This run uses the IHP SG13G2 PDK with a modified .lib file. The gates' delay, capacitance and power values were changed, so the results differ from those of the original IHP SG13G2. The other PDK files (.lef, .gds, wire RC) are unchanged.

$ cat src/rtl/seq_detect_sched_pkg.sv
// Shared constants for the round-robin serial run-of-ones detector.
// State encodings and default geometry used by every file of the block.
package seq_sched_pkg;

    localparam logic [1:0] IDLE  = 2'd0;
    localparam logic [1:0] SHIFT = 2'd1;
    localparam logic [1:0] RESP  = 2'd2;

    localparam int DEF_N_REQ   = 4;
    localparam int DEF_WORD_W  = 8;
    localparam int DEF_RUN_LEN = 3;

endpackage

$ cat src/rtl/seq_detect_sched_if.sv
// Request/response bundle between word sources and the shared detector.
// master = requester/consumer side, slave = detector side.
interface seq_detect_sched_if
    import seq_sched_pkg::*;
#(
    parameter int N_REQ  = DEF_N_REQ,
    parameter int WORD_W = DEF_WORD_W,
    parameter int ID_W   = $clog2(N_REQ),
    parameter int CNT_W  = $clog2(WORD_W + 1)
);

    logic [N_REQ-1:0]        req_valid;
    logic [N_REQ*WORD_W-1:0] req_data;
    logic [N_REQ-1:0]        req_ready;
    logic                    rsp_valid;
    logic [ID_W-1:0]         rsp_id;
    logic [CNT_W-1:0]        rsp_count;
    logic                    rsp_ready;

    modport master (
        output req_valid,
        output req_data,
        output rsp_ready,
        input  req_ready,
        input  rsp_valid,
        input  rsp_id,
        input  rsp_count
    );

    modport slave (
        input  req_valid,
        input  req_data,
        input  rsp_ready,
        output req_ready,
        output rsp_valid,
        output rsp_id,
        output rsp_count
    );

endinterface

$ cat src/rtl/seq_detect_sched_rr_arbiter.sv
// Round-robin picker: first valid requester after last_grant, wrapping.
// Purely combinational; the caller owns the last_grant register.
module rr_arbiter
    import seq_sched_pkg::*;
#(
    parameter int N_REQ = DEF_N_REQ,
    parameter int ID_W  = $clog2(N_REQ)
) (
    input  logic [N_REQ-1:0] req_i,
    input  logic [ID_W-1:0]  last_grant_i,
    output logic [N_REQ-1:0] grant_o
);

    always_comb begin
        int              pos;
        logic            found;
        logic [ID_W-1:0] sel;
        grant_o = '0;
        found   = 1'b0;
        pos     = 0;
        sel     = '0;
        // k = N_REQ revisits last_grant itself, so a lone requester wins
        for (int k = 1; k <= N_REQ; k++) begin
            pos = (int'(last_grant_i) + k) % N_REQ;
            sel = ID_W'(pos);
            if (!found && req_i[sel]) begin
                grant_o[sel] = 1'b1;
                found        = 1'b1;
            end
        end
    end

endmodule

$ cat src/rtl/seq_detect_sched.sv
// Shares one serial run-of-ones detector among N_REQ word requesters.
// Words are shifted MSB-first; the hit count is returned tagged with id.
module seq_detect_sched
    import seq_sched_pkg::*;
#(
    parameter int N_REQ   = DEF_N_REQ,
    parameter int WORD_W  = DEF_WORD_W,
    parameter int RUN_LEN = DEF_RUN_LEN,
    parameter int ID_W    = $clog2(N_REQ),
    parameter int CNT_W   = $clog2(WORD_W + 1)
) (
    input  logic              clk,
    input  logic              rst_n,
    seq_detect_sched_if.slave bus,
    output logic              busy
);

    localparam int IDX_W = (WORD_W > 1) ? $clog2(WORD_W) : 1;
    localparam int RUN_W = $clog2(RUN_LEN + 1);

    localparam logic [RUN_W-1:0] RUN_MAX  = RUN_W'(RUN_LEN);
    localparam logic [RUN_W-1:0] RUN_HIT  = RUN_W'(RUN_LEN - 1);
    localparam logic [IDX_W-1:0] IDX_LAST = IDX_W'(WORD_W - 1);
    localparam logic [ID_W-1:0]  LAST_RST = ID_W'(N_REQ - 1);

    logic [1:0]        state_q, state_d;
    logic [ID_W-1:0]   last_q, last_d;
    logic [WORD_W-1:0] word_q, word_d;
    logic [IDX_W-1:0]  idx_q, idx_d;
    logic [RUN_W-1:0]  run_q, run_d;
    logic              rsp_valid_q, rsp_valid_d;
    logic [ID_W-1:0]   rsp_id_q, rsp_id_d;
    logic [CNT_W-1:0]  rsp_count_q, rsp_count_d;

    logic [N_REQ-1:0]  grant;
    logic [ID_W-1:0]   gidx;
    logic [WORD_W-1:0] gword;
    logic              accept;
    logic              bit_in;

    rr_arbiter #(
        .N_REQ (N_REQ),
        .ID_W  (ID_W)
    ) u_arb (
        .req_i        (bus.req_valid),
        .last_grant_i (last_q),
        .grant_o      (grant)
    );

    always_comb begin
        gidx  = '0;
        gword = '0;
        for (int i = 0; i < N_REQ; i++) begin
            if (grant[i]) begin
                gidx  = ID_W'(i);
                gword = bus.req_data[i*WORD_W +: WORD_W];
            end
        end
    end

    // Held low during reset so every output shows its reset value at once
    assign bus.req_ready = (state_q == IDLE && rst_n) ? grant : '0;
    assign accept        = |(bus.req_valid & bus.req_ready);

    always_comb begin
        state_d     = state_q;
        last_d      = last_q;
        word_d      = word_q;
        idx_d       = idx_q;
        run_d       = run_q;
        rsp_valid_d = rsp_valid_q;
        rsp_id_d    = rsp_id_q;
        rsp_count_d = rsp_count_q;
        bit_in      = word_q[WORD_W-1];
        unique case (state_q)
            IDLE: begin
                if (accept) begin
                    word_d      = gword;
                    rsp_id_d    = gidx;
                    last_d      = gidx;
                    run_d       = '0;
                    rsp_count_d = '0;
                    idx_d       = '0;
                    state_d     = SHIFT;
                end
            end
            SHIFT: begin
                word_d = word_q << 1;
                if (bit_in) begin
                    if (run_q >= RUN_HIT) begin
                        rsp_count_d = rsp_count_q + CNT_W'(1);
                    end
                    if (run_q != RUN_MAX) begin
                        run_d = run_q + RUN_W'(1);
                    end
                end else begin
                    run_d = '0;
                end
                if (idx_q == IDX_LAST) begin
                    state_d     = RESP;
                    rsp_valid_d = 1'b1;
                end else begin
                    idx_d = idx_q + IDX_W'(1);
                end
            end
            RESP: begin
                if (bus.rsp_ready) begin
                    rsp_valid_d = 1'b0;
                    state_d     = IDLE;
                end
            end
            default: begin
                state_d     = IDLE;
                rsp_valid_d = 1'b0;
            end
        endcase
    end

    always_ff @(posedge clk or negedge rst_n) begin
        if (!rst_n) begin
            state_q     <= IDLE;
            last_q      <= LAST_RST;
            word_q      <= '0;
            idx_q       <= '0;
            run_q       <= '0;
            rsp_valid_q <= 1'b0;
            rsp_id_q    <= '0;
            rsp_count_q <= '0;
        end else begin
            state_q     <= state_d;
            last_q      <= last_d;
            word_q      <= word_d;
            idx_q       <= idx_d;
            run_q       <= run_d;
            rsp_valid_q <= rsp_valid_d;
            rsp_id_q    <= rsp_id_d;
            rsp_count_q <= rsp_count_d;
        end
    end

    assign bus.rsp_valid = rsp_valid_q;
    assign bus.rsp_id    = rsp_id_q;
    assign bus.rsp_count = rsp_count_q;
    assign busy          = (state_q != IDLE);

endmodule

$ cat src/flat_wrapper.sv
// flat-port wrapper written by rule: the top's interface ports become plain ports
module seq_detect_sched_flat import seq_sched_pkg::*;
#(
    parameter int N_REQ   = DEF_N_REQ,
    parameter int WORD_W  = DEF_WORD_W,
    parameter int RUN_LEN = DEF_RUN_LEN,
    parameter int ID_W    = $clog2(N_REQ),
    parameter int CNT_W   = $clog2(WORD_W + 1)
)
  (clk, rst_n, busy, bus_req_valid, bus_req_data, bus_rsp_ready, bus_req_ready, bus_rsp_valid, bus_rsp_id, bus_rsp_count);
  seq_detect_sched_if #(.N_REQ(N_REQ), .WORD_W(WORD_W), .ID_W(ID_W), .CNT_W(CNT_W)) bus_i ();
  input  logic clk;
  input  logic rst_n;
  output logic busy;
  input wire logic [$bits(bus_i.req_valid)-1:0] bus_req_valid;
  input wire logic [$bits(bus_i.req_data)-1:0] bus_req_data;
  input wire logic [$bits(bus_i.rsp_ready)-1:0] bus_rsp_ready;
  output wire logic [$bits(bus_i.req_ready)-1:0] bus_req_ready;
  output wire logic [$bits(bus_i.rsp_valid)-1:0] bus_rsp_valid;
  output wire logic [$bits(bus_i.rsp_id)-1:0] bus_rsp_id;
  output wire logic [$bits(bus_i.rsp_count)-1:0] bus_rsp_count;
  assign bus_i.req_valid = bus_req_valid;
  assign bus_i.req_data = bus_req_data;
  assign bus_i.rsp_ready = bus_rsp_ready;
  assign bus_req_ready = bus_i.req_ready;
  assign bus_rsp_valid = bus_i.rsp_valid;
  assign bus_rsp_id = bus_i.rsp_id;
  assign bus_rsp_count = bus_i.rsp_count;
  seq_detect_sched #(.N_REQ(N_REQ), .WORD_W(WORD_W), .RUN_LEN(RUN_LEN), .ID_W(ID_W), .CNT_W(CNT_W)) u_core (.clk(clk), .rst_n(rst_n), .bus(bus_i), .busy(busy));
endmodule
$ cat config.mk
export PLATFORM = ihp-sg13g2
export DESIGN_NAME = seq_detect_sched_flat
export DESIGN_NICKNAME = d
export VERILOG_FILES = /design/src/rtl/seq_detect_sched_pkg.sv /design/src/rtl/seq_detect_sched_if.sv /design/src/rtl/seq_detect_sched_rr_arbiter.sv /design/src/rtl/seq_detect_sched.sv /design/src/flat_wrapper.sv
export SDC_FILE = /design/constraint.sdc
export NUM_CORES = 1
export LEC_CHECK = 0
export BUFFER_PORTS_ARGS = -buffer_cell sg13g2_buf_2
export CORE_UTILIZATION = 40
export DETAILED_ROUTE_END_ITERATION = 10
export LIB_FILES = /design/modified/sg13g2_stdcell_typ_1p20V_25C.lib
export PLACE_DENSITY = 0.67
export SKIP_CTS_REPAIR_TIMING = 1
export SYNTH_ARGS = -nofsm -noshare
export SYNTH_HDL_FRONTEND = slang
export SYNTH_SLANG_ARGS = --single-unit
$ cat constraint.sdc
create_clock -name clk -period 0.8 [get_ports clk]
set_input_delay 0.04 -clock clk [delete_from_list [all_inputs] [get_ports clk]]
set_output_delay 0.04 -clock clk [all_outputs]
set_load 0.02 [all_outputs]
$ cat ihp-sg13g2_excerpts/config.mk
# From ihp-sg13g2/config.mk (excerpt)
# A value set with ?= is a default, which the design's own settings replace.
export DONT_USE_CELLS += \
sg13g2_lgcp_1 \
sg13g2_sighold \
sg13g2_slgcp_1 \
sg13g2_dfrbp_2
export IO_PLACER_V ?= Metal2
export IO_PLACER_H ?= Metal3
export MIN_ROUTING_LAYER    ?= Metal2
export MAX_ROUTING_LAYER    ?= Metal5
$ cat ihp-sg13g2_excerpts/tech.lef
# From ihp-sg13g2/lef/sg13g2_tech.lef (excerpt)
LAYER Metal2
  TYPE ROUTING ;
  DIRECTION VERTICAL ;
  PITCH 0.48 ;
  WIDTH 0.20 ;
END Metal2
LAYER Metal3
  TYPE ROUTING ;
  DIRECTION HORIZONTAL ;
  PITCH 0.42 ;
  WIDTH 0.20 ;
END Metal3
LAYER Metal4
  TYPE ROUTING ;
  DIRECTION VERTICAL ;
  PITCH 0.48 ;
  WIDTH 0.20 ;
END Metal4
LAYER Metal5
  TYPE ROUTING ;
  DIRECTION HORIZONTAL ;
  PITCH 0.42 ;
  WIDTH 0.20 ;
END Metal5
# From ihp-sg13g2/lef/sg13g2_stdcell.lef (excerpt)
SITE CoreSite
  CLASS CORE ;
  SIZE 0.48 BY 3.78 ;
END CoreSite
$ cat ihp-sg13g2_excerpts/setRC.tcl
# From ihp-sg13g2/setRC.tcl (excerpt)
# Resistance in kohm and capacitance in pF, per um of wire. Final timing uses extracted values instead.
set_layer_rc -layer Metal2 -resistance 2.53519E-03 -capacitance 1.69121E-04
set_layer_rc -layer Metal3 -resistance 1.54329E-03 -capacitance 1.82832E-04
set_layer_rc -layer Metal4 -resistance 6.31424E-04 -capacitance 1.66454E-04
set_layer_rc -layer Metal5 -resistance 6.84051E-04 -capacitance 8.57431E-05
set_wire_rc -signal -resistance 2.07259E-03 -capacitance 1.73072E-04
set_wire_rc -clock -resistance 2.48603E-03 -capacitance 1.44812E-04
$ cat ihp-sg13g2_excerpts/modified/cells.lib
/* Modified .lib (not the original IHP SG13G2 values) */
/* Excerpt of the modified library that the flow read. It holds, for a selection of cell families,
   the type with the most total area after synthesis (run 1). It also covers part of the worst setup
   path after layout (run 1). Some of that path's arcs have their delay table, with only the index
   points near the path's slews and loads. The other tables are samples, cut to their first index
   points. Everything else is left out. */
/* /design/modified/sg13g2_stdcell_typ_1p20V_25C.lib (modified) */
library (sg13g2_stdcell_typ_1p20V_25C) {
  delay_model : table_lookup;
  capacitive_load_unit (1,pf);
  leakage_power_unit : "1pW";
  time_unit : "1ns";
  voltage_unit : "1V";
  nom_voltage : 1.2;
  power_lut_template (POWER_7x7ds1) {
    variable_1 : input_transition_time;
    variable_2 : total_output_net_capacitance;
  }
  lu_table_template (TIMING_DELAY_7x7ds1) {
    variable_1 : input_net_transition;
    variable_2 : total_output_net_capacitance;
  }
  power_lut_template (passive_POWER_7x1ds1) {
    variable_1 : input_transition_time;
  }
  cell (sg13g2_a22oi_1) {
    area : 10.8486;
    cell_leakage_power : 212.463;
    pin (Y) {
      direction : "output";
      function : "!((A1*A2)+(B1*B2))";
      timing () {
        related_pin : "A1";
        timing_sense : negative_unate;
        timing_type : combinational;
        cell_rise (TIMING_DELAY_7x7ds1) {
          index_1 ("0.0186, 0.0966, 0.174");
          index_2 ("0.001, 0.0234, 0.039");
          values ( \
            "0.0286599, 0.0983415, 0.146143", \
            "0.0434748, 0.115994, 0.163993", \
            "0.0522848, 0.130687, 0.179115" \
          );
        }
      }
      internal_power () {
        related_pin : "B2";
        rise_power (POWER_7x7ds1) {
          index_1 ("0.0186, 0.0966");
          index_2 ("0.001, 0.0234, 0.039");
          values ( \
            "0.00335219, 0.00366873, 0.00365345", \
            "0.00300915, 0.00337582, 0.00345408" \
          );
        }
      }
    }
    pin (A1) {
      direction : "input";
      capacitance : 0.00248289;
    }
    pin (A2) {
      direction : "input";
      capacitance : 0.00247655;
    }
    pin (B1) {
      direction : "input";
      capacitance : 0.0024303;
    }
    pin (B2) {
      direction : "input";
      capacitance : 0.00241231;
    }
  }
  cell (sg13g2_and2_1) {
    area : 9.072;
    pin (X) {
      direction : "output";
      function : "(A*B)";
      timing () {
        related_pin : "A";
        timing_sense : positive_unate;
        timing_type : combinational;
        cell_rise (TIMING_DELAY_7x7ds1) {
          index_1 ("0.0186, 0.0966");
          index_2 ("0.001, 0.0234");
          values ( \
            "0.053038, 0.108066", \
            "0.0787898, 0.134596" \
          );
        }
      }
    }
    pin (A) {
      direction : "input";
      capacitance : 0.00236458;
    }
    pin (B) {
      direction : "input";
      capacitance : 0.00235859;
    }
  }
  cell (sg13g2_and3_1) {
    area : 12.7008;
    cell_leakage_power : 225.859;
    pin (X) {
      direction : "output";
      function : "(A*B*C)";
    }
    pin (A) {
      direction : "input";
      capacitance : 0.00235822;
    }
    pin (B) {
      direction : "input";
      capacitance : 0.0023384;
    }
    pin (C) {
      direction : "input";
      capacitance : 0.00234591;
    }
  }
  cell (sg13g2_buf_2) {
    area : 9.072;
    pin (X) {
      direction : "output";
      function : "A";
      timing () {
        related_pin : "A";
        timing_sense : positive_unate;
        timing_type : combinational;
        cell_rise (TIMING_DELAY_7x7ds1) {
          index_1 ("0.0186, 0.0966");
          index_2 ("0.001, 0.0468");
          values ( \
            "0.0487794, 0.109796", \
            "0.0813523, 0.143309" \
          );
        }
      }
    }
    pin (A) {
      direction : "input";
      capacitance : 0.00196444;
    }
  }
  cell (sg13g2_buf_8) {
    area : 23.5872;
    cell_leakage_power : 1163.72;
    pin (X) {
      direction : "output";
      function : "A";
    }
    pin (A) {
      direction : "input";
      capacitance : 0.00642433;
    }
  }
  cell (sg13g2_dfrbpq_1) {
    area : 48.9888;
    cell_leakage_power : 673.881;
    pin (Q) {
      direction : "output";
      function : "IQ";
      timing () {
        related_pin : "CLK";
        timing_sense : non_unate;
        timing_type : rising_edge;
        cell_fall (TIMING_DELAY_7x7ds1) {
          index_1 ("0.0186, 0.0966");
          index_2 ("0.0234, 0.039");
          values ( \
            "0.125471, 0.146239", \
            "0.148112, 0.168962" \
          );
        }
      }
    }
    pin (CLK) {
      direction : "input";
      capacitance : 0.00193878;
      internal_power () {
        rise_power (passive_POWER_7x1ds1) {
          index_1 ("0.0186, 0.0966");
          values ( \
            "0.0143608, 0.0138587" \
          );
        }
      }
    }
    pin (D) {
      direction : "input";
      capacitance : 0.000993734;
    }
    pin (RESET_B) {
      direction : "input";
      capacitance : 0.00356066;
    }
    ff (IQ,IQN) {
      clear : "RESET_B'";
      clocked_on : "CLK";
      next_state : "D";
    }
  }
  cell (sg13g2_inv_1) {
    area : 5.4432;
    cell_leakage_power : 91.3546;
    pin (Y) {
      direction : "output";
      function : "!(A)";
      timing () {
        related_pin : "A";
        timing_sense : negative_unate;
        timing_type : combinational;
        cell_rise (TIMING_DELAY_7x7ds1) {
          index_1 ("0.0186, 0.0966");
          index_2 ("0.001, 0.0234");
          values ( \
            "0.0115162, 0.0475423", \
            "0.0223067, 0.0713322" \
          );
        }
      }
    }
    pin (A) {
      direction : "input";
      capacitance : 0.00212191;
    }
  }
  cell (sg13g2_mux2_1) {
    area : 18.144;
    cell_leakage_power : 315.314;
    pin (X) {
      direction : "output";
      function : "(!S*A0)+(S*A1)";
      timing () {
        related_pin : "A0";
        timing_sense : positive_unate;
        timing_type : combinational;
        cell_rise (TIMING_DELAY_7x7ds1) {
          index_1 ("0.0186, 0.0966");
          index_2 ("0.001, 0.0234, 0.039");
          values ( \
            "0.0427694, 0.0810001, 0.105031", \
            "0.0619949, 0.100406, 0.124489" \
          );
        }
      }
    }
    pin (A0) {
      direction : "input";
      capacitance : 0.00278055;
    }
    pin (A1) {
      direction : "input";
      capacitance : 0.00288461;
    }
    pin (S) {
      direction : "input";
      capacitance : 0.00505031;
    }
  }
  cell (sg13g2_nand2_1) {
    area : 7.2576;
    cell_leakage_power : 142.992;
    pin (Y) {
      direction : "output";
      function : "!(A*B)";
      timing () {
        related_pin : "A";
        timing_sense : negative_unate;
        timing_type : combinational;
        cell_rise (TIMING_DELAY_7x7ds1) {
          index_1 ("0.0186, 0.0966");
          index_2 ("0.001, 0.0234");
          values ( \
            "0.0118134, 0.0451674", \
            "0.0227269, 0.0673468" \
          );
        }
      }
    }
    pin (A) {
      direction : "input";
      capacitance : 0.00193357;
    }
    pin (B) {
      direction : "input";
      capacitance : 0.00199534;
    }
  }
  cell (sg13g2_nor2_1) {
    area : 7.2576;
    cell_leakage_power : 140.141;
    pin (Y) {
      direction : "output";
      function : "!(A+B)";
      timing () {
        related_pin : "A";
        timing_sense : negative_unate;
        timing_type : combinational;
        cell_rise (TIMING_DELAY_7x7ds1) {
          index_1 ("0.0186, 0.0966");
          index_2 ("0.001, 0.0234, 0.039");
          values ( \
            "0.0239103, 0.0985627, 0.149737", \
            "0.037398, 0.116303, 0.167649" \
          );
        }
      }
    }
    pin (A) {
      direction : "input";
      capacitance : 0.00206766;
    }
    pin (B) {
      direction : "input";
      capacitance : 0.00198496;
    }
  }
  cell (sg13g2_o21ai_1) {
    area : 9.072;
    cell_leakage_power : 345.727;
    pin (Y) {
      direction : "output";
      function : "!((A1+A2)*B1)";
      timing () {
        related_pin : "A1";
        timing_sense : negative_unate;
        timing_type : combinational;
        cell_rise (TIMING_DELAY_7x7ds1) {
          index_1 ("0.0186, 0.0966");
          index_2 ("0.001, 0.0234, 0.039");
          values ( \
            "0.0447838, 0.14983, 0.221759", \
            "0.0638834, 0.171541, 0.24366" \
          );
        }
      }
      internal_power () {
        related_pin : "B1";
        rise_power (POWER_7x7ds1) {
          index_1 ("0.0186, 0.0966, 0.174");
          index_2 ("0.001, 0.0234");
          values ( \
            "0.00220946, 0.00287948", \
            "0.00200937, 0.00257155", \
            "0.00220282, 0.00238282" \
          );
        }
      }
    }
    pin (A1) {
      direction : "input";
      capacitance : 0.00340527;
    }
    pin (A2) {
      direction : "input";
      capacitance : 0.00337401;
    }
    pin (B1) {
      direction : "input";
      capacitance : 0.00324173;
    }
  }
  cell (sg13g2_or2_1) {
    area : 9.072;
    cell_leakage_power : 287.238;
    pin (X) {
      direction : "output";
      function : "(A+B)";
      timing () {
        related_pin : "A";
        timing_sense : positive_unate;
        timing_type : combinational;
        cell_fall (TIMING_DELAY_7x7ds1) {
          index_1 ("0.0186, 0.0966, 0.174");
          index_2 ("0.001, 0.0234");
          values ( \
            "0.0760372, 0.129048", \
            "0.100112, 0.153798", \
            "0.116928, 0.171993" \
          );
        }
      }
      timing () {
        related_pin : "B";
        timing_sense : positive_unate;
        timing_type : combinational;
        cell_fall (TIMING_DELAY_7x7ds1) {
          index_1 ("0.0186, 0.0966");
          index_2 ("0.001, 0.0234");
          values ( \
            "0.0705334, 0.123652", \
            "0.0967411, 0.150569" \
          );
        }
      }
    }
    pin (A) {
      direction : "input";
      capacitance : 0.00207375;
    }
    pin (B) {
      direction : "input";
      capacitance : 0.00192958;
    }
  }
  cell (sg13g2_xor2_1) {
    area : 14.5152;
    cell_leakage_power : 484.221;
    pin (X) {
      direction : "output";
      function : "(A^B)";
      timing () {
        related_pin : "A";
        timing_sense : non_unate;
        timing_type : combinational;
        cell_rise (TIMING_DELAY_7x7ds1) {
          index_1 ("0.0186, 0.0966");
          index_2 ("0.001, 0.0234, 0.039");
          values ( \
            "0.038172, 0.123934, 0.182671", \
            "0.0567707, 0.145449, 0.204378" \
          );
        }
      }
    }
    pin (A) {
      direction : "input";
      capacitance : 0.00488348;
    }
    pin (B) {
      direction : "input";
      capacitance : 0.00436527;
    }
  }
}
# results with the modified .lib
# Use of the excerpt's cells after synthesis (run 1)
[synth_cell_usage]
columns = ["cell", "n", "area_um2"]
rows = [
  ["dfrbpq_1", 24, 1175.7],
  ["o21ai_1", 20, 181.4],
  ["a22oi_1", 16, 173.6],
  ["nand2_1", 14, 101.6],
  ["nor2_1", 14, 101.6],
  ["and3_1", 3, 38.1],
  ["inv_1", 6, 32.7],
  ["xor2_1", 2, 29.0],
  ["and2_1", 3, 27.2],
  ["or2_1", 3, 27.2],
  ["buf_8", 1, 23.6],
  ["buf_2", 2, 18.1],
  ["mux2_1", 1, 18.1],
  ["other types (12)", 45, 468.1],
  ["total", 154, 2416.2],
]

# Cell delays on the worst setup path of the routed design (run 1)
# Extracted parasitics: loads include the wires, and delays are computed at the effective capacitance, not at the whole load.
[layout_path_start]
path_kind = "register to output"
launch_clock_arrival_ns = 0.1541
[layout_path_arcs]
columns = ["cell", "arc", "edge_in_out", "input_wire_delay_ns", "input_transition_ns", "fanout", "output_load_pF", "arc_delay_ns"]
rows = [
  ["dfrbpq_1", "CLK to Q", "rise to fall", 0.0000, 0.0317, 6, 0.0251, 0.1313],
  ["or2_1", "A to X", "fall to fall", 0.0004, 0.0498, 2, 0.0062, 0.0980],
  ["or2_1", "B to X", "fall to fall", 0.0000, 0.0296, 5, 0.0210, 0.1214],
  ["inv_1", "A to Y", "fall to rise", 0.0004, 0.0667, 2, 0.0064, 0.0289],
  ["and2_1", "A to X", "rise to rise", 0.0000, 0.0234, 1, 0.0033, 0.0603],
  ["buf_2", "A to X", "rise to rise", 0.0000, 0.0220, 1, 0.0236, 0.0800],
]
[layout_path_end]
t_arrival_ns = 0.6752
t_required_ns = 0.7600
path_slack_ns = 0.0848

# results with the modified .lib
==> results of run 1 <==
## kinds of logic after synthesis
family / synth area share, %
AO/OA/AOI/OAI: 25.4
multiplexers: 0.751
flip-flops: 48.7
XOR/XNOR: 1.20
AND/OR/NAND/NOR: 20.1
buffers and inverters: 3.98
## worst max-delay path: cells and delay by family (launching register included)
kind / cells / cell delay, ps
buf+inv: 2 / 110
flops: 1 / 130
simple gates: 3 / 280
## power by group through the flow
stage                     Combinational, mW  Sequential (mW)  Clock [mW]
after floorplan                        1.08             3.22           0
after global placement                 1.55             3.24           0
after detailed placement               1.58             3.26           0
after CTS                              1.59             3.24       0.549
after global routing                   1.78             3.28       0.594
final                                  1.59             3.23       0.535
## metrics by stage
step	setup WS, ps	util [%]	power, mW
finish	84.8	51.2	5.35
global route	29.7	51.2	5.65
CTS	69.5	50.9	5.38
detailed placement	185	49.7	4.84
global placement	192	49.7	4.79
floorplan	243	-	4.30
## Yosys cell counts (4+ instances only)
cell | number | area, sq um
dfrbpq_1 | 24 | 1180
o21ai_1 | 20 | 181
a22oi_1 | 16 | 174
nand2_1 | 14 | 102
nor2_1 | 14 | 102
a21oi_1 | 10 | 90.7
a221oi_1 | 8 | 116
inv_1 | 6 | 32.7
nor2b_1 | 6 | 54.4
a21o_1 | 4 | 50.8
nand2b_1 | 4 | 36.3
nand3_1 | 4 | 36.3
## routing by layer
layer	up-vias	global-route usage, %	routed length (microns)
Metal1	711	-	-
Metal3	46	10.1	2530
Metal5	-	0	0
Metal4	0	0	191
Metal2	602	14.9	2650
## cell type report
class / count / area, sq um / share of cell area, %
flip-flops and latches: 24 / 1180 / 39.3
multi-input cells: 118 / 1140 / 38.3
repair buffers: 64 / 564 / 18.9
clock buffers: 5 / 72.6 / 2.43
inverters: 6 / 32.7 / 1.09
## layout by cell type (no fill, tap or decap), types with 2 or more instances in the layout
cell type	instances
nand2_1	14
a21o_1	4
buf_2	50
buf_4	5
and3_1	3
and2_1	3
a21oi_1	10
inv_1	6
or2_1	3
xor2_1	2
nor2b_1	6
nor3_1	2
o21ai_1	20
nor2_1	14
nand2b_1	4
a221oi_1	8
buf_1	13
dfrbpq_1	24
a22oi_1	16
nand3_1	4
## sequential cells by signal, summed over array words and instances (netlist names)
register              count
u_core.bus.rsp_count      4
u_core.bus.rsp_id         2
u_core.bus.rsp_valid      1
u_core.idx_q              3
u_core.last_q             2
u_core.run_q              2
u_core.state_q            2
u_core.word_q             8
## worst paths after layout
path	end	cells after the start	start
max in group asynchronous	u_core.state_q[1]	3	rst_n
worst min-delay path	u_core.word_q[0]	3	bus_req_data[24]
worst min register to register	u_core.word_q[7]	2	u_core.word_q[6]
min in group asynchronous	u_core.word_q[1]	2	rst_n
worst max register to register	u_core.word_q[4]	6	u_core.last_q[1]
worst max-delay path	bus_req_ready[0]	5	u_core.state_q[1]
==> results.sh, run 1 <==
export IMPL_drv_fanout=0
export IMPL_ant_nets=0
export IMPL_ys_ff_latch=24
export IMPL_drt_total_wl_microns=5370
export IMPL_power_leakage_nw=268
export IMPL_num_io_pins=51
export IMPL_cts_sinks=24
export IMPL_htreeDepth=2
export IMPL_globalplace_congestion=0.579
export IMPL_instances_no_fill=217
export IMPL_place_area_sq_mm=0.00290
export IMPL_clk_pin_slew_worst_paths_ps=30
export IMPL_powerDensity_mw_per_mm2=1790
export IMPL_holdWs_ps=7.38
export IMPL_grt_pass1_wl_microns=8580
export IMPL_cp_slowest_cell="dfrbpq_1"
export IMPL_drt_iter0_drc=52
export IMPL_diodes=0
export IMPL_p_clk_share_pct=10.0
export IMPL_synth_fp_nets=193
export IMPL_fp_dieW_microns=113
export IMPL_post_drt_wl_per_cell_microns=24.7
export IMPL_power_frac_seq_pct=60.3
export IMPL_synth_area_sq_mm=0.00242
export IMPL_grt_pass1_vias=1400
export IMPL_clk_latency_ps=160
export IMPL_cp_required_ps=760
export IMPL_cpMostUsedCell="or2_1"
export IMPL_gr_total_overflow=0
export IMPL_min_period_ps=715
export IMPL_rows=20
export IMPL_cp_start_kind="flop"
export IMPL_die_h_microns=113
export IMPL_num_vias=1359
export IMPL_critPathMaxStageDelay_ps=130
export IMPL_synthFlopType="dfrbpq_1"
export IMPL_tightest_slew_ps=139
export IMPL_hold_class="primary input to flop"
export IMPL_area_delta_synth_final_pct=23.7
export IMPL_vdd_drop_max_mv=18.9
export IMPL_cts_made_buffers=5
export IMPL_cts_tree="built"
export IMPL_nNetsFinal=258
export IMPL_seq_area_frac_synth_pct=48.7
export IMPL_p_sw_mw=1.19
export IMPL_rsz0062_at_grt="no"
export IMPL_p_int_mw=4.16
export IMPL_swShare_pct=22.2
export IMPL_cts_root_buffer_cell="buf_4"
export IMPL_viasPerCell=6.26
export IMPL_criticalPathCategory="flop to output pin"
export IMPL_postSynthAreaPerCell_sq_um=15.7
export IMPL_dp_hpwl_microns=4480
export IMPL_numPortBuffers=50
export IMPL_synthCells=154
export IMPL_cp_cell_sequence="or2_1 > or2_1 > inv_1 > and2_1 > buf_2"
export IMPL_yosysWarningCount=1
export IMPL_max_freq_mhz=1400
export IMPL_clock_skew_final_ps=2.48
export IMPL_status="completed"
export IMPL_maxSlewViolCount=0
export IMPL_fin_crit_sh_pct=89.4
export IMPL_dieArea_sq_mm=0.0127
export IMPL_n_tap_cell=0
export IMPL_fin_area_sq_mm=0.00299
export IMPL_path_max_fanout=6
export IMPL_worstPathArrival_ps=680
export IMPL_dpl_cell_count=211
export IMPL_max_cap_viol_count=0
export IMPL_drive_above_1_share_pct=26.3
export IMPL_grt_antenna_before_repair=0
export IMPL_setup_viol=0
export IMPL_grt_max_degree=9
export IMPL_finalHoldViolations=0
export IMPL_start_util_pct=41.4
export IMPL_cts_max_path_buffers=2
export IMPL_grt_total_usage_pct=6.10
export IMPL_setup_tns_final_ps=0
export IMPL_fp_coreArea_sq_mm=0.00584
export IMPL_comb_power_share_pct=29.7
export IMPL_drc=0
export IMPL_yosysUniqueCellTypes=25
export IMPL_nFillCells=351
export IMPL_drt_first_pass_iters=4
export IMPL_max_slew_margin_pct=94.4
export IMPL_r2r_slack_ps=200
export IMPL_endpoint_kind="output pin"
(Power assumes the default switching activity.)
==> inputs of run 2 (changes only) <==
--- a/config.mk
+++ b/config.mk
@@ -5,11 +5,14 @@
 export SDC_FILE = /design/constraint.sdc
 export NUM_CORES = 1
 export LEC_CHECK = 0
+export ABC_AREA = 1
 export BUFFER_PORTS_ARGS = -buffer_cell sg13g2_buf_2
+export CORE_ASPECT_RATIO = 2
 export CORE_UTILIZATION = 40
 export DETAILED_ROUTE_END_ITERATION = 10
 export LIB_FILES = /design/modified/sg13g2_stdcell_typ_1p20V_25C.lib
-export PLACE_DENSITY = 0.67
+export PLACE_DENSITY = 0.64
+export SETUP_SLACK_MARGIN = 0.3
 export SKIP_CTS_REPAIR_TIMING = 1
 export SYNTH_ARGS = -nofsm -noshare
 export SYNTH_HDL_FRONTEND = slang
# results with the modified .lib
==> run 2 against run 1 <==
Net effect:
- register-to-register slack got worse by 170 ps
- wire length rose by 43%
- critical path depth rose by 5
- final area rose by 38%
- global-route usage rose by 0.31 points
- sequential power rose by 2%
- largest cell class is now multi-input gates
- fmax fell by 9.7%
- worst hold slack improved by 7.6 ps
==> results.sh, run 2 <==
export IMPL_n_tap_cell=0
export IMPL_fp_coreArea_sq_mm=0.00796
export IMPL_gr_total_overflow=0
export IMPL_mostFrequentLayoutCells="nand2_1, buf_2, nand2_2, inv_1, nand3_1"
export IMPL_diodes=0
export IMPL_nNetsFinal=385
export IMPL_p_int_mw=6.06
export IMPL_synth_area_leaders="dfrbpq_1, nand2_1, nand3_1, a21oi_1, inv_1"
export IMPL_globalRoute_busiestLayer="Metal2"
export IMPL_p_sw_mw=2.33
export IMPL_synthDominantAreaCellType="dfrbpq_1"
export IMPL_cp_cell_sequence="inv_2 > nor2_2 > nor2_1 > nand2_1 > nand3_1 > nor2_2 > nand2_2 > nand3b_1 > nor2b_2 > buf_8"
export IMPL_maxSlewViolCount=0
export IMPL_htreeDepth=2
export IMPL_start_util_pct=41.5
export IMPL_min_period_ps=792
export IMPL_die_h_microns=164
export IMPL_num_io_pins=51
export IMPL_grt_util_metal2_pct=19.8
export IMPL_clk_pin_slew_worst_paths_ps=40
export IMPL_grt_max_degree=9
export IMPL_fin_crit_sh_pct=98.9
export IMPL_rsz0062_at_grt="yes"
export IMPL_critPathMaxStageDelay_ps=130
export IMPL_hold_class="primary input to flop"
export IMPL_dp_hpwl_microns=6260
export IMPL_globalplace_congestion=0.477
export IMPL_yosysUniqueCellTypes=25
export IMPL_ys_ff_latch=24
export IMPL_path_max_fanout=6
export IMPL_seq_area_frac_synth_pct=35.6
export IMPL_criticalPathCategory="flop to output pin"
export IMPL_cts_made_buffers=5
export IMPL_yosys_top_cells_count="nand2_1, inv_1, dfrbpq_1, nand3_1, a21oi_1"
export IMPL_clock_skew_final_ps=4.38
export IMPL_status="completed"
export IMPL_cts_root_buffer_cell="buf_4"
export IMPL_finalHoldViolations=0
export IMPL_top_register="u_core.word_q"
export IMPL_dpl_cell_count=329
export IMPL_p_total_mw=8.40
export IMPL_yosysMostFrequentCell="nand2_1"
export IMPL_max_freq_mhz=1260
export IMPL_max_cap_viol_count=0
export IMPL_viasPerCell=5.41
export IMPL_drive_above_1_share_pct=34.3
export IMPL_fin_area_sq_mm=0.00413
export IMPL_num_vias=1877
export IMPL_grt_pass1_vias=1752
export IMPL_endpoint_kind="output pin"
export IMPL_drv_fanout=0
export IMPL_cp_start_kind="flop"
export IMPL_powerDensity_mw_per_mm2=2030
export IMPL_yosysWarningCount=1
export IMPL_swShare_pct=27.8
export IMPL_vdd_drop_max_mv=17.5
export IMPL_power_frac_seq_pct=39.2
export IMPL_dieArea_sq_mm=0.0162
export IMPL_synth_fp_nets=311
export IMPL_comb_power_share_pct=53.4
export IMPL_largest_reg_flops=8
export IMPL_synth_area_sq_mm=0.00330
export IMPL_rows=33
export IMPL_cpMostUsedCell="nor2_2"
export IMPL_drt_first_pass_iters=4
export IMPL_postSynthAreaPerCell_sq_um=12.1
export IMPL_drc=0
export IMPL_grt_total_usage_pct=6.41
export IMPL_metal3_usage_pct=7.04
export IMPL_fp_dieW_microns=99.3
export IMPL_drt_total_wl_microns=7670
export IMPL_post_drt_wl_per_cell_microns=22.1
export IMPL_cts_tree="built"
export IMPL_synthCells=272
export IMPL_synth_top_area_share_pct=35.6
export IMPL_synthFlopType="dfrbpq_1"
export IMPL_power_leakage_nw=358
export IMPL_cp_required_ps=760
export IMPL_numPortBuffers=50
export IMPL_p_clk_share_pct=7.5
export IMPL_instances_no_fill=347
export IMPL_fin_util_pct=51.9
export IMPL_grt_antenna_before_repair=0
export IMPL_tightest_slew_ps=147
export IMPL_cts_sinks=24
export IMPL_pre_cts_ws_ps=25.0
export IMPL_cp_slowest_cell="dfrbpq_2"
export IMPL_area_delta_synth_final_pct=25.0
export IMPL_cts_max_path_buffers=2
export IMPL_worstPathArrival_ps=750
export IMPL_drt_iter0_drc=121
export IMPL_grt_use_metal4_pct=0.267
export IMPL_ant_nets=0
export IMPL_fin_ws_ps=8.41
export IMPL_grt_pass1_wl_microns=11400
export IMPL_max_slew_margin_pct=94.2
export IMPL_clk_latency_ps=160
export IMPL_setup_viol=0
export IMPL_layout_commonest_cell="nand2_1"
export IMPL_place_area_sq_mm=0.00371
-- run 2: cell families after synthesis --
family	count (synthesis)	share of synthesized area (%)
AOI/OAI and AO/OA	29	8.57
xor gates and xnor gates	2	0.879
buffers and inverters	38	11.1
DFF	24	35.6
and+or+nand+nor	179	43.9
-- run 2: final cells by class --
cell class              count  area, sq um
clock buffers               8         94.3
fillers                   517         3830
inverters                  30          178
multi-input cells         210         1860
flip-flops and latches     24         1180
repair buffers             75          815
-- run 2: metrics by stage --
step / setup TNS [ps] / hold WS [ps]
global placement: 0 / 150
CTS: -9.86 / 7.86
global route: -412 / 7.16
floorplan: 0 / 98.2
finish: 0 / 15.0
detailed placement: 0 / 149
-- run 2: path summary, 6_finish.rpt --
check | from | end | slack, ps | depth (start not counted)
min reg2reg | u_core.word_q[0] | u_core.word_q[0] | 160 | 2
min | bus_rsp_ready | u_core.state_q[1] | 10 | 3
max reg2reg | u_core.last_q[1] | u_core.word_q[2] | 30 | 16
max | u_core.last_q[1] | bus_req_ready[3] | 8 | 10
min in group asynchronous | rst_n | u_core.word_q[7] | 50 | 1
max in group asynchronous | rst_n | u_core.bus.rsp_valid | 560 | 2
-- run 2: power groups by stage --
stage          sequential (mW)  clock, mW  combinational (mW)
2_1_floorplan             3.28          0                3.14
3_3_place_gp              3.27          0                3.57
3_5_place_dp              3.28          0                3.57
4_1_cts                   3.26      0.631                3.60
5_1_grt                   3.33      0.674                4.97
6_report                  3.29      0.626                4.48
-- run 2: worst max-delay path: cells and delay by family, from the launching register on --
kind / cells / cell delay, ps
simple gates: 8 / 360
flops: 1 / 130
buf+inv: 2 / 110
-- run 2: layer usage --
layer	wire [microns]	part of all wire, %	up-vias
Metal5	0	0	-
Metal4	303	3.9	0
Metal3	2370	31	37
Metal2	5000	65	825
Metal1	-	-	1015
